**src/rtl/pipeline_hazard_ctrl_pkg.sv**
```systemverilog
// Shared types for the pipeline hazard controller: register numbers, FSM states,
// and the mul/div latency default.
package pipeline_hazard_ctrl_pkg;

  localparam int unsigned REG_NUM_W          = 5;
  localparam int unsigned MD_LATENCY_DEFAULT = 32;
  localparam int unsigned MD_COUNT_W         = $clog2(MD_LATENCY_DEFAULT);

  typedef logic [REG_NUM_W-1:0]  RegNumPath;
  typedef logic [MD_COUNT_W-1:0] MdCountPath;

  typedef enum logic [1:0] {
    RUN,
    LOAD_STALL,
    MD_BUSY
  } HazardStatePath;

endpackage

```
**src/rtl/pipeline_hazard_ctrl_md_latency_counter.sv**
```systemverilog
// Down-counter that tracks the remaining EX cycles of a mul/div op.
// Loads a start value, decrements without wrapping, and flags zero.
module md_latency_counter #(
  parameter int unsigned CNT_WIDTH = 5
) (
  input  logic                 clk,
  input  logic                 rst,
  input  logic                 load,
  input  logic [CNT_WIDTH-1:0] loadValue,
  input  logic                 dec,
  output logic [CNT_WIDTH-1:0] cnt,
  output logic                 zero
);

  always_ff @(posedge clk) begin
    if (rst) begin
      cnt <= '0;
    end else if (load) begin
      cnt <= loadValue;
    end else if (dec && (cnt != '0)) begin
      cnt <= cnt - CNT_WIDTH'(1);
    end
  end

  assign zero = (cnt == '0);

endmodule

```
**src/rtl/pipeline_hazard_ctrl.sv**
```systemverilog
// Pipeline sequencer: load-use bubbles, taken-branch flushes and mul/div holds.
// Optional performance counters are enabled with HAZARD_PERF_CNT_EN.
module pipeline_hazard_ctrl
  import pipeline_hazard_ctrl_pkg::*;
#(
  parameter int unsigned REG_NUM_WIDTH  = REG_NUM_W,
  parameter int unsigned MD_LATENCY     = MD_LATENCY_DEFAULT,
  parameter int unsigned PERF_CNT_WIDTH = 32
) (
  input  logic                     clk,
  input  logic                     rst,
  input  logic [REG_NUM_WIDTH-1:0] ifidRSOut,
  input  logic [REG_NUM_WIDTH-1:0] ifidRTOut,
  input  logic                     ifidUsesRT,
  input  logic                     idexMemRdOut,
  input  logic [REG_NUM_WIDTH-1:0] idexRDOut,
  input  logic                     idexMdOpOut,
  input  logic                     exBrTaken,
  output logic                     pcWrEnable,
  output logic                     ifidWrEnable,
  output logic                     idexWrEnable,
  output logic                     ifidFlush,
  output logic                     idexFlush,
  output logic                     exmemFlush,
  output logic                     mdBusy,
`ifdef HAZARD_PERF_CNT_EN
  output logic [PERF_CNT_WIDTH-1:0] stallCycleCnt,
  output logic [PERF_CNT_WIDTH-1:0] flushCnt,
`endif
  output logic                     mdDone
);

  localparam int unsigned CntW = $clog2(MD_LATENCY);

  if (MD_LATENCY < 2) begin : gMdLatencyCheck
    $error("MD_LATENCY must be at least 2");
  end
  if (PERF_CNT_WIDTH < 1) begin : gPerfWidthCheck
    $error("PERF_CNT_WIDTH must be at least 1");
  end

  HazardStatePath state, stateNext;
  logic           loadUse;
  logic           cntLoad, cntDec, cntZero;
  logic [CntW-1:0] cnt;

  // $zero is never a real producer, and RT only matters when ID actually reads it.
  assign loadUse = idexMemRdOut && (idexRDOut != '0) &&
                   ((idexRDOut == ifidRSOut) || (ifidUsesRT && (idexRDOut == ifidRTOut)));

  md_latency_counter #(.CNT_WIDTH(CntW)) uMdCnt (
    .clk       (clk),
    .rst       (rst),
    .load      (cntLoad),
    .loadValue (CntW'(MD_LATENCY - 2)),
    .dec       (cntDec),
    .cnt       (cnt),
    .zero      (cntZero)
  );

  // Next state and stage controls; all outputs fall back to free-running while rst is high.
  always_comb begin
    stateNext    = state;
    pcWrEnable   = 1'b1;
    ifidWrEnable = 1'b1;
    idexWrEnable = 1'b1;
    ifidFlush    = 1'b0;
    idexFlush    = 1'b0;
    exmemFlush   = 1'b0;
    mdBusy       = 1'b0;
    mdDone       = 1'b0;
    cntLoad      = 1'b0;
    cntDec       = 1'b0;
    if (!rst) begin
      case (state)
        RUN: begin
          if (idexMdOpOut) begin
            pcWrEnable   = 1'b0;
            ifidWrEnable = 1'b0;
            idexWrEnable = 1'b0;
            exmemFlush   = 1'b1;
            mdBusy       = 1'b1;
            cntLoad      = 1'b1;
            stateNext    = MD_BUSY;
          end else if (exBrTaken) begin
            ifidFlush = 1'b1;
            idexFlush = 1'b1;
          end else if (loadUse) begin
            pcWrEnable   = 1'b0;
            ifidWrEnable = 1'b0;
            idexFlush    = 1'b1;
            stateNext    = LOAD_STALL;
          end
        end
        LOAD_STALL: stateNext = RUN;
        MD_BUSY: begin
          mdBusy = 1'b1;
          cntDec = 1'b1;
          if (cntZero) begin
            mdDone    = 1'b1;
            stateNext = RUN;
          end else begin
            pcWrEnable   = 1'b0;
            ifidWrEnable = 1'b0;
            idexWrEnable = 1'b0;
            exmemFlush   = 1'b1;
          end
        end
        default: stateNext = RUN;
      endcase
    end
  end

  always_ff @(posedge clk) begin
    if (rst) begin
      state <= RUN;
    end else begin
      state <= stateNext;
    end
  end

`ifdef HAZARD_PERF_CNT_EN
  // Saturating event counters for stall and flush cycles.
  always_ff @(posedge clk) begin
    if (rst) begin
      stallCycleCnt <= '0;
      flushCnt      <= '0;
    end else begin
      if (!pcWrEnable && (stallCycleCnt != '1)) begin
        stallCycleCnt <= stallCycleCnt + PERF_CNT_WIDTH'(1);
      end
      if (ifidFlush && (flushCnt != '1)) begin
        flushCnt <= flushCnt + PERF_CNT_WIDTH'(1);
      end
    end
  end
`endif

endmodule
```
**config.mk**
```make
export PLATFORM = asap7
export DESIGN_NAME = pipeline_hazard_ctrl
export DESIGN_NICKNAME = d
export VERILOG_FILES = /design/src/rtl/pipeline_hazard_ctrl_pkg.sv /design/src/rtl/pipeline_hazard_ctrl_md_latency_counter.sv /design/src/rtl/pipeline_hazard_ctrl.sv
export SDC_FILE = /design/constraint.sdc
export NUM_CORES = 1
export LEC_CHECK = 0
export ABC_CLOCK_PERIOD_IN_PS = 290
export BUFFER_PORTS_ARGS = -buffer_cell BUFx2_ASAP7_75t_R
export CAP_MARGIN = 20
export CORE_MARGIN = 2
export CORE_UTILIZATION = 45
export CORNER = TC
export CTS_CLUSTER_DIAMETER = 20
export CTS_CLUSTER_SIZE = 10
export DETAILED_ROUTE_END_ITERATION = 10
export HOLD_SLACK_MARGIN = 2.0
export PLACE_DENSITY_LB_ADDON = 0.08
export SKIP_LAST_GASP = 1
export SLEW_MARGIN = 20
export SYNTH_ARGS = -nofsm -noshare
export SYNTH_HDL_FRONTEND = slang
export SYNTH_SLANG_ARGS = --single-unit
```
**constraint.sdc**
```tcl
# times in ps, capacitances in fF
create_clock -name clk -period 290 [get_ports clk]
set_clock_uncertainty 15 [all_clocks]
set_input_delay 14.5 -clock clk [delete_from_list [all_inputs] [get_ports clk]]
set_output_delay 14.5 -clock clk [all_outputs]
set_load 3 [all_outputs]
```
==> impl_metrics.json, run 1 <==
{
  "synthDistinctLibCells": 23,
  "grt_overflow": 0,
  "fp.dieW_um": 8.34,
  "drt_iter0_drc": 2,
  "clockRootBuffer": "BUFx2",
  "synth_seq_cells": 7,
  "grt_max_degree": 8,
  "required_ps": 261,
  "finalSetupViolations": 0,
  "die_h_um": 8.34,
  "ys_seq_area_share_pct": 24.1,
  "portBuffers": 28,
  "fin_ws_ps": 10.6,
  "synth_warnings": 1,
  "ir_drop_mv": 2.30,
  "first_pass_iters": 2,
  "crit_type": "reg2out",
  "route.detailed.drc": 0,
  "start_kind": "register",
  "grt_usage_pct": 3.76,
  "route.vias.total": 744,
  "worstMarginPinSlew_ps": 45.0,
  "ioPinCount": 29,
  "syn_area_um2": 8.49,
  "fin_crit_ps": 279,
  "rsz0062_at_grt": "no",
  "cap_violations": 0,
  "fin_cells": 136,
  "startpoint": "state[1]$_SDFFE_PP0P_",
  "numCtsBuffers": 3,
  "hp-class": "in2reg",
  "h-tree-depth": 1,
  "tns_ps": 0,
  "async_flop_share_pct": 0,
  "slew_headroom_pct": 85.9,
  "power_w": 0.000107,
  "end_kind": "output port",
  "post-route-period-util_pct": 96.4,
  "grt_pass1_vias": 746,
  "diodes": 0,
  "arrival_ps": 250,
  "dieArea_um2": 69.6,
  "area_growth_pct": 46.7,
  "drv_slew": 0,
  "cts_num_sinks": 7,
  "initial_core_util_pct": 49.1,
  "routedWlPerCell_um": 1.52,
  "clkSlewWorstSetupHoldPaths_ps": 16,
  "p_per_area_mw_per_mm2": 8600,
  "grt_pass1_wl_um": 324,
  "p_leak_nw": 10.2,
  "min_from": "idexMdOpOut",
  "final_nets": 128,
  "hold_viol_final": 0,
  "gp_congestion": 0.515,
  "routed_wl_um": 207,
  "outcome": "complete, no violations",
  "postRouteAntennaNets": 0,
  "hold_ws_ps": 12.4,
  "syn-num-nets": 86,
  "drive_gt1_share_pct": 62.3,
  "fmax_mhz": 3580,
  "critical_path_peak_fanout": 7,
  "num_rows": 15,
  "placed_cells": 121,
  "avgSynthCellArea_um2": 0.131,
  "clockBufferDepth": 2,
  "dominantRegCellSynth": "DFFHQNx1",
  "timing.rr.start": "uMdCnt.cnt[4]$_SDFFE_PP0P_",
  "syn_inst": 65,
  "core-area_um2": 17.3,
  "routed_via_density": 5.47,
  "clk_latency_ps": 38,
  "dp_hpwl_um": 177,
  "dp_slack_ps": 34.6,
  "cts_tree": "done"
}
-- synthesized netlist by cell type, types with 2 or more instances --
library cell / count / area (µm²)
XNOR2x1: 3 / 0.525
OA21x2: 3 / 0.306
AO21x1: 2 / 0.175
AND4x1: 3 / 0.306
NAND2x1: 5 / 0.437
AOI21x1: 3 / 0.350
DFFHQNx1: 7 / 2.04
XNOR2x2: 10 / 1.60
AND2x2: 3 / 0.262
AND5x1: 2 / 0.233
BUFx2: 2 / 0.146
OR5x1: 2 / 0.233
INVx1: 8 / 0.350
OAI21x1: 2 / 0.233
OA211x2: 2 / 0.233
-- state kept, by name, summed over array words and instances (netlist names) --
register	flops
state	2
uMdCnt.cnt	5
-- report_power, final --
group	internal [W]	switching, W
Sequential	0.0000327	0.00000231
Combinational	0.0000259	0.0000212
Clock	0.0000139	0.0000111
Total	0.0000724	0.0000346
-- kinds of logic (layout without fill, tap and decap cells) --
kind of cell           after synthesis  in the layout  share of synthesized area [%]
AND/OR/NAND/NOR                     22             22                           28.7
XOR/XNOR                            13             13                           25.1
AO/OA/AOI/OAI                       12             12                           15.3
buffers and inverters               11             52                           6.87
flip-flops                           7              7                           24.1
-- through the flow --
step / instance area, µm² / utilization, %
after floorplan: 8.49 / -
after global placement: 11.3 / 65.1
after detailed placement: 11.3 / 65.1
after CTS: 12.3 / 71.0
after global routing: 12.5 / 72.1
final: 12.5 / 72.1
-- final timing paths --
path / slack, ps / cells after the start / endpoint
max: 11 / 5 / pcWrEnable
min: 12 / 4 / state[1]$_SDFFE_PP0P_
max reg2reg: 51 / 5 / uMdCnt.cnt[1]$_SDFFE_PP0P_
min reg2reg: 70 / 2 / uMdCnt.cnt[4]$_SDFFE_PP0P_
-- placed cells by master, fill, tap and decap left out, drive strengths merged --
cell type | synthesis | routed
BUF | 3 | 44
XNOR2 | 13 | 13
INV | 8 | 8
DFFHQN | 7 | 7
NAND2 | 5 | 5
AND4 | 4 | 4
AND2 | 3 | 3
OA21 | 3 | 3
AOI21 | 3 | 3
AND5 | 3 | 3
OAI21 | 2 | 2
OA211 | 2 | 2
AO21 | 2 | 2
OR5 | 2 | 2
OR4 | 2 | 2
OR3 | 1 | 1
NAND3 | 1 | 1
AND3 | 1 | 1
-- worst max-delay path, cell delays in order, from the launching register on --
cell      delay [ps]
DFFHQNx1          65
INVx1             25
OR3x2             52
OAI21x1           26
AOI21x1           15
BUFx2             26
-- routing by layer --
metal / global-route usage, % / routed length, µm / vias to the layer above
M1: - / - / 305
M2: 5.99 / 61 / 371
M3: 6.85 / 89 / 44
M4: 2.80 / 23 / 24
M5: 3.07 / 32 / 0
M6: 0 / 0 / 0
M7: 0 / 0 / -
-- area by class of cell --
| cell class | count | area (µm²) |
|---|---|---|
| clock buffer | 4 | 0.292 |
| tap | 30 | 0.875 |
| inverter | 8 | 0.350 |
| fill | 96 | 4.83 |
| sequential | 7 | 2.04 |
| timing repair buffer | 40 | 3.02 |
| multi-input combinational | 47 | 5.88 |
-- timing repair --
action                     CTS  global route
hold endpoints to repair     4             0
setup buffers                4             2
setup endpoints to repair    3             3
cloned                       0             0
hold buffers                 5             0
pin swaps                    0             1
gates resized for setup      0             1
Power figures use the tool's default switching activity.
==> run 2, diff against run 1 <==
--- a/config.mk
+++ b/config.mk
@@ -5,6 +5,7 @@
 export SDC_FILE = /design/constraint.sdc
 export NUM_CORES = 1
 export LEC_CHECK = 0
+export ABC_AREA = 1
 export ABC_CLOCK_PERIOD_IN_PS = 290
 export BUFFER_PORTS_ARGS = -buffer_cell BUFx2_ASAP7_75t_R
 export CAP_MARGIN = 20
@@ -15,7 +16,7 @@
 export CTS_CLUSTER_SIZE = 10
 export DETAILED_ROUTE_END_ITERATION = 10
 export HOLD_SLACK_MARGIN = 2.0
-export PLACE_DENSITY_LB_ADDON = 0.08
+export PLACE_DENSITY = 0.84
 export SKIP_LAST_GASP = 1
 export SLEW_MARGIN = 20
 export SYNTH_ARGS = -nofsm -noshare
==> run 2 against run 1 <==
Effect of this change: cell count up 23%; utilization is 10 points lower; global-route usage down 0.37 points; critical endpoint is now exmemFlush; register-to-register slack improved by 19 ps; clock power about the same; hold slack got worse by 11 ps.
==> impl_metrics.json, run 2 <==
{
  "grt_pass1_vias": 900,
  "synthDistinctLibCells": 23,
  "core-area_um2": 24.7,
  "routed_wl_um": 230,
  "drt_iter0_drc": 5,
  "fmax_mhz": 3640,
  "critical_path.top_delay_family": "flip-flops",
  "synth_seq_cells": 7,
  "async_flop_share_pct": 0,
  "final_util_pct": 62.1,
  "synth_commonest_cells": "AOI21x1 (13), INVx1 (13), XOR2x2 (12)",
  "largest-register": "uMdCnt.cnt",
  "grt_max_degree": 7,
  "p_leak_nw": 11.5,
  "path_buf_inv": 3,
  "avgSynthCellArea_um2": 0.122,
  "worstMarginPinSlew_ps": 52.1,
  "critical_path_peak_fanout": 6,
  "dp_hpwl_um": 212,
  "max_stage_delay_ps": 68,
  "clockRootBuffer": "BUFx2",
  "clk_latency_ps": 38,
  "arrival_ps": 245,
  "final_common_cell": "BUFx2",
  "p_per_area_mw_per_mm2": 7660,
  "cts_tree": "done",
  "grt_overflow": 0,
  "most-common-layout-cells": "BUFx2 (35), INVx1 (13), AOI21x1 (13), XOR2x2 (12), NAND2x1 (11)",
  "grt_usage_pct": 3.39,
  "drive_gt1_share_pct": 48.9,
  "syn-num-nets": 120,
  "slew_headroom_pct": 83.7,
  "syn_inst": 99,
  "dieArea_um2": 84.2,
  "routed_via_density": 5.19,
  "placed_area_um2": 14.8,
  "ir_drop_mv": 3.63,
  "route.vias.total": 867,
  "syn_area_um2": 12.1,
  "end_kind": "output port",
  "ys_seq_area_share_pct": 16.9,
  "fin_crit_ps": 275,
  "path_cells": "AND3x1 > INVx1 > AO21x1 > INVx1 > BUFx2",
  "wl_m2_um": 86,
  "required_ps": 261,
  "hold_viol_final": 0,
  "gp_congestion": 0.485,
  "h-tree-depth": 1,
  "synth_top_area_share_pct": 16.9,
  "diodes": 0,
  "area_growth_pct": 27.1,
  "postRouteAntennaNets": 0,
  "postCtsSetupRepairBufs": 0,
  "slowest_stage": "DFFHQNx1",
  "clkSlewWorstSetupHoldPaths_ps": 14,
  "cpMostUsedCell": "INVx1",
  "initial_core_util_pct": 48.9,
  "dominantRegCellSynth": "DFFHQNx1",
  "tns_ps": 0,
  "reg.largest.list": "uMdCnt.cnt: 5 flops, state: 2 flops",
  "largest_reg_flops": 5,
  "route.detailed.drc": 0,
  "crit_type": "reg2out",
  "dr.max_layer_used": "M5",
  "portBuffers": 28,
  "drv_slew": 0,
  "design_area_um2": 15.3,
  "wl_m4_um": 18,
  "cap_violations": 0,
  "final_nets": 153,
  "cts_num_sinks": 7,
  "synth_warnings": 1,
  "outcome": "complete, no violations",
  "grt_pass1_wl_um": 384,
  "start_kind": "register",
  "yosys.area.top_type": "DFFHQNx1",
  "hp-class": "in2reg",
  "num_rows": 18,
  "fp.dieW_um": 9.18,
  "yosys-top-cells-area": "DFFHQNx1 (17%), XOR2x2 (16%), AOI21x1 (13%)",
  "routedWlPerCell_um": 1.38,
  "numCtsBuffers": 3,
  "wl_m3_um": 108,
  "post-route-period-util_pct": 94.7,
  "finalSetupViolations": 0,
  "die_h_um": 9.18,
  "rsz0062_at_grt": "no",
  "first_pass_iters": 2,
  "clockBufferDepth": 2,
  "ioPinCount": 29
}
-- run 2: worst register-to-register path, delay by kind of cell, from the launching register on --
kind / cells / stage delay, ps
buffers and inverters: 1 / 18
DFF: 1 / 68
and+or+nand+nor: 2 / 65
AOI/OAI and AO/OA: 2 / 50
-- run 2: path summary, 6_finish.rpt --
path	start	endpoint	slack (ps)	cells after the start
worst min-delay path	idexMemRdOut	state[0]$_SDFFE_PP0P_	1	5
worst min register to register	uMdCnt.cnt[1]$_SDFFE_PP0P_	uMdCnt.cnt[1]$_SDFFE_PP0P_	56	2
worst max register to register	state[0]$_SDFFE_PP0P_	uMdCnt.cnt[2]$_SDFFE_PP0P_	70	5
worst max-delay path	state[0]$_SDFFE_PP0P_	exmemFlush	15	5
-- run 2: cell type report --
type / count / area, µm²
fill: 131 / 9.35
timing repair buffer: 31 / 2.26
tap: 36 / 1.05
multi-input combinational: 75 / 9.05
clock buffer: 4 / 0.292
sequential: 7 / 2.04
inverter: 14 / 0.627
-- run 2: through the flow --
step           setup WS [ps]  instances  power (W)  hold WS (ps)
2_1_floorplan           73.9         99  0.0000820          16.2
3_3_place_gp            63.4        160  0.0000924          27.8
3_5_place_dp            57.8        160  0.0000933          28.6
4_1_cts                 16.4        167   0.000118          2.15
5_1_grt                 6.80        167   0.000121          4.29
6_report                15.4        167   0.000117          1.34
-- run 2: report_power, final --
| part | total, W | leakage, nW | switching (W) | internal, W |
|---|---|---|---|---|
| registers | 0.0000351 | 1.57 | 0.00000270 | 0.0000324 |
| clock network | 0.0000246 | 0.273 | 0.0000108 | 0.0000139 |
| logic | 0.0000577 | 9.67 | 0.0000293 | 0.0000284 |
| total | 0.000117 | 11.5 | 0.0000427 | 0.0000746 |
-- run 2: cells by family after synthesis --
family                    after synthesis  share of synthesized area, %
and+or+nand+nor                        36                          30.7
xor gates and xnor gates               20                          26.6
AOI/OAI and AO/OA                      19                          17.8
buffers and inverters                  17                          7.98
DFF                                     7                          16.9
-- run 2: routing by layer --
| metal | global-route usage (%) | up-vias |
|---|---|---|
| M3 | 6.79 | 46 |
| M7 | 0 | - |
| M6 | 0 | 0 |
| M5 | 2.15 | 0 |
| M4 | 1.04 | 17 |
| M1 | - | 373 |
| M2 | 6.46 | 431 |
-- run 2: what timing repair did --
item,in CTS,in global routing
endpoints found under the hold margin,4,0
gates resized for setup,0,0
hold buffers,3,0
endpoints found under the setup margin,0,0
==> run 3, diff against run 2 <==
--- a/config.mk
+++ b/config.mk
@@ -5,7 +5,6 @@
 export SDC_FILE = /design/constraint.sdc
 export NUM_CORES = 1
 export LEC_CHECK = 0
-export ABC_AREA = 1
 export ABC_CLOCK_PERIOD_IN_PS = 290
 export BUFFER_PORTS_ARGS = -buffer_cell BUFx2_ASAP7_75t_R
 export CAP_MARGIN = 20
@@ -16,7 +15,7 @@
 export CTS_CLUSTER_SIZE = 10
 export DETAILED_ROUTE_END_ITERATION = 10
 export HOLD_SLACK_MARGIN = 2.0
-export PLACE_DENSITY = 0.84
+export PLACE_DENSITY = 0.88
 export SKIP_LAST_GASP = 1
 export SLEW_MARGIN = 20
 export SYNTH_ARGS = -nofsm -noshare
==> run 3 against run 2 <==
Effect of this change: sequential power barely moved; largest cell class unchanged; routed wire length fell by 3.0%; utilization rose by 11 points; largest power group unchanged; first-iteration DRC count did not move; power fell by 8.7%; cell area fell by 18%; clock power fell by 2%; global-route usage rose by 0.51 points; critical path type unchanged; clock-buffer cell count did not move; sequential share of layout area rose by 2.9 points; highest routed layer unchanged; combinational power fell by 17%.
==> impl_metrics.json, run 3 (synthesis results as in run 1) <==
{
  "wl_m3_um": 97,
  "n_fill_cell": 97,
  "grt_overflow": 0,
  "ioPinCount": 29,
  "end_kind": "output port",
  "switching_share_pct": 31.8,
  "clockRootBuffer": "BUFx2",
  "p_per_area_mw_per_mm2": 8530,
  "hold_viol_final": 0,
  "post-route-period-util_pct": 94.5,
  "grt_pass1_wl_um": 346,
  "grt_pass1_vias": 774,
  "placed_cells": 121,
  "reg2reg_depth": 5,
  "hold_ws_ps": 13.2,
  "wl_m4_um": 16,
  "grt_max_degree": 8,
  "portBuffers": 28,
  "timing.rr.start": "uMdCnt.cnt[4]$_SDFFE_PP0P_",
  "drive_gt1_share_pct": 62.6,
  "grt_usage_pct": 3.89,
  "fmax_mhz": 3650,
  "wl_m2_um": 75,
  "outcome": "complete, no violations",
  "final_nets": 129,
  "core-area_um2": 17.3,
  "cap_violations": 0,
  "drt_iter0_drc": 5,
  "cts_tree": "done",
  "p_int_w": 0.0000730,
  "fp.dieW_um": 8.34,
  "h-tree-depth": 1,
  "most-common-layout-cells": "BUFx2 (36), XNOR2x2 (10), BUFx3 (9), INVx1 (8), DFFHQNx1 (7)",
  "finalSetupViolations": 0,
  "fin_cells": 137,
  "slew_headroom_pct": 85.9,
  "required_ps": 261,
  "first_pass_iters": 2,
  "final_common_cell": "BUFx2",
  "drv_slew": 0,
  "area_growth_pct": 47.9,
  "p_comb_share_pct": 44.7,
  "p_sw_w": 0.0000341,
  "clockBufferDepth": 2,
  "worstMarginPinSlew_ps": 45.1,
  "routed_via_density": 5.34,
  "hold-path-endpoint": "state[1]$_SDFFE_PP0P_",
  "placed_area_um2": 11.3,
  "final_util_pct": 72.7,
  "rsz0062_at_grt": "no",
  "rrSetupSlack_ps": 51,
  "critical_path_peak_fanout": 6,
  "start_kind": "register",
  "pwr-share-seq_pct": 32.7,
  "cts_num_sinks": 7,
  "dieArea_um2": 69.6,
  "arrival_ps": 245,
  "fin_crit_ps": 274,
  "ir_drop_mv": 2.30,
  "hold_depth": 4,
  "dp_hpwl_um": 175,
  "die_h_um": 8.34,
  "regToRegEndpoint": "uMdCnt.cnt[1]$_SDFFE_PP0P_",
  "diodes": 0,
  "p_leak_nw": 10.5,
  "numCtsBuffers": 3,
  "largest-register": "uMdCnt.cnt",
  "largest_reg_flops": 5,
  "num_rows": 15,
  "clk_latency_ps": 37,
  "routed_wl_um": 223,
  "initial_core_util_pct": 49.1,
  "crit_type": "reg2out",
  "postRouteAntennaNets": 0,
  "min_from": "idexMdOpOut",
  "tns_ps": 0,
  "route.vias.total": 732,
  "reg.largest.list": "uMdCnt.cnt: 5 flops, state: 2 flops",
  "clkPwrFrac_pct": 22.6,
  "routedWlPerCell_um": 1.63,
  "gp_congestion": 0.478,
  "hp-class": "in2reg",
  "clkSlewWorstSetupHoldPaths_ps": 16,
  "route.detailed.drc": 0,
  "design_area_um2": 12.6
}
==> run 3: changes by cell type in the layout (fill, tap and decap cells not counted), moves of 3 or more <==
cell and change:
AND3x1 -3, OA21x2 +3, XNOR2x1 +3, NOR2x1 -9, NAND2x1 -6, BUFx3 +9, INVx1 -5, XOR2x2 -12
AND4x1 +3, AOI21x1 -10
==> run 3: area by class of cell <==
type                            instances  area (µm²)  area share [%]
Clock buffer                            4       0.292            2.32
Inverter                                8       0.350            2.79
Multi-Input combinational cell         47        5.88            46.8
Sequential cell                         7        2.04            16.3
Tap cell                               30       0.875            6.97
Timing Repair Buffer                   41        3.12            24.9
==> run 3: power groups by stage <==
stage                     registers (W)  clock network, W  logic (W)
after floorplan               0.0000371                 0  0.0000302
final                         0.0000351         0.0000242  0.0000479
after global routing          0.0000352         0.0000260  0.0000500
after global placement        0.0000374                 0  0.0000404
after detailed placement      0.0000375                 0  0.0000407
after CTS                     0.0000353         0.0000243  0.0000451
==> run 3: what timing repair did <==
item | CTS | global route
hold buffers | 4 | 0
pin swaps | 0 | 1
setup buffers | 3 | 5
cloned | 0 | 0
endpoints found under the setup margin | 3 | 3
hold endpoints to repair | 4 | 0
resized for setup | 0 | 1
==> run 3: per-layer routing <==
layer  GRT usage (%)  vias up  part of all wire (%)
M3              7.44       46                    43
M1                 -      306                     -
M5              3.38        0                    15
M4              1.43       21                   7.2
M2              6.93      359                    34
M6                 0        0                     0
M7                 0        -                     0
==> run 3: worst max-delay path: stages (launching register included) <==
cell and delay [ps]:
DFFHQNx1 65, INVx1 25, OR3x2 50, OAI21x1 25
AOI21x1 15, BUFx2 26
==> run 3: how the worst max path moves through the flow <==
stage / to / from
floorplan: pcWrEnable / uMdCnt.cnt[2]$_SDFFE_PP0P_
CTS: ifidWrEnable / uMdCnt.cnt[0]$_SDFFE_PP0P_
finish: ifidWrEnable / state[1]$_SDFFE_PP0P_
global route: ifidWrEnable / state[1]$_SDFFE_PP0P_
detailed placement: ifidWrEnable / uMdCnt.cnt[2]$_SDFFE_PP0P_
global placement: pcWrEnable / uMdCnt.cnt[2]$_SDFFE_PP0P_
==> run 3: stage by stage <==
| stage | worst slack [ps] | total power [W] |
|---|---|---|
| 2_1_floorplan | 20.3 | 0.0000672 |
| 3_3_place_gp | 39.2 | 0.0000778 |
| 3_5_place_dp | 36.5 | 0.0000781 |
| 4_1_cts | 0.736 | 0.000105 |
| 5_1_grt | 4.88 | 0.000111 |
| 6_report | 15.9 | 0.000107 |
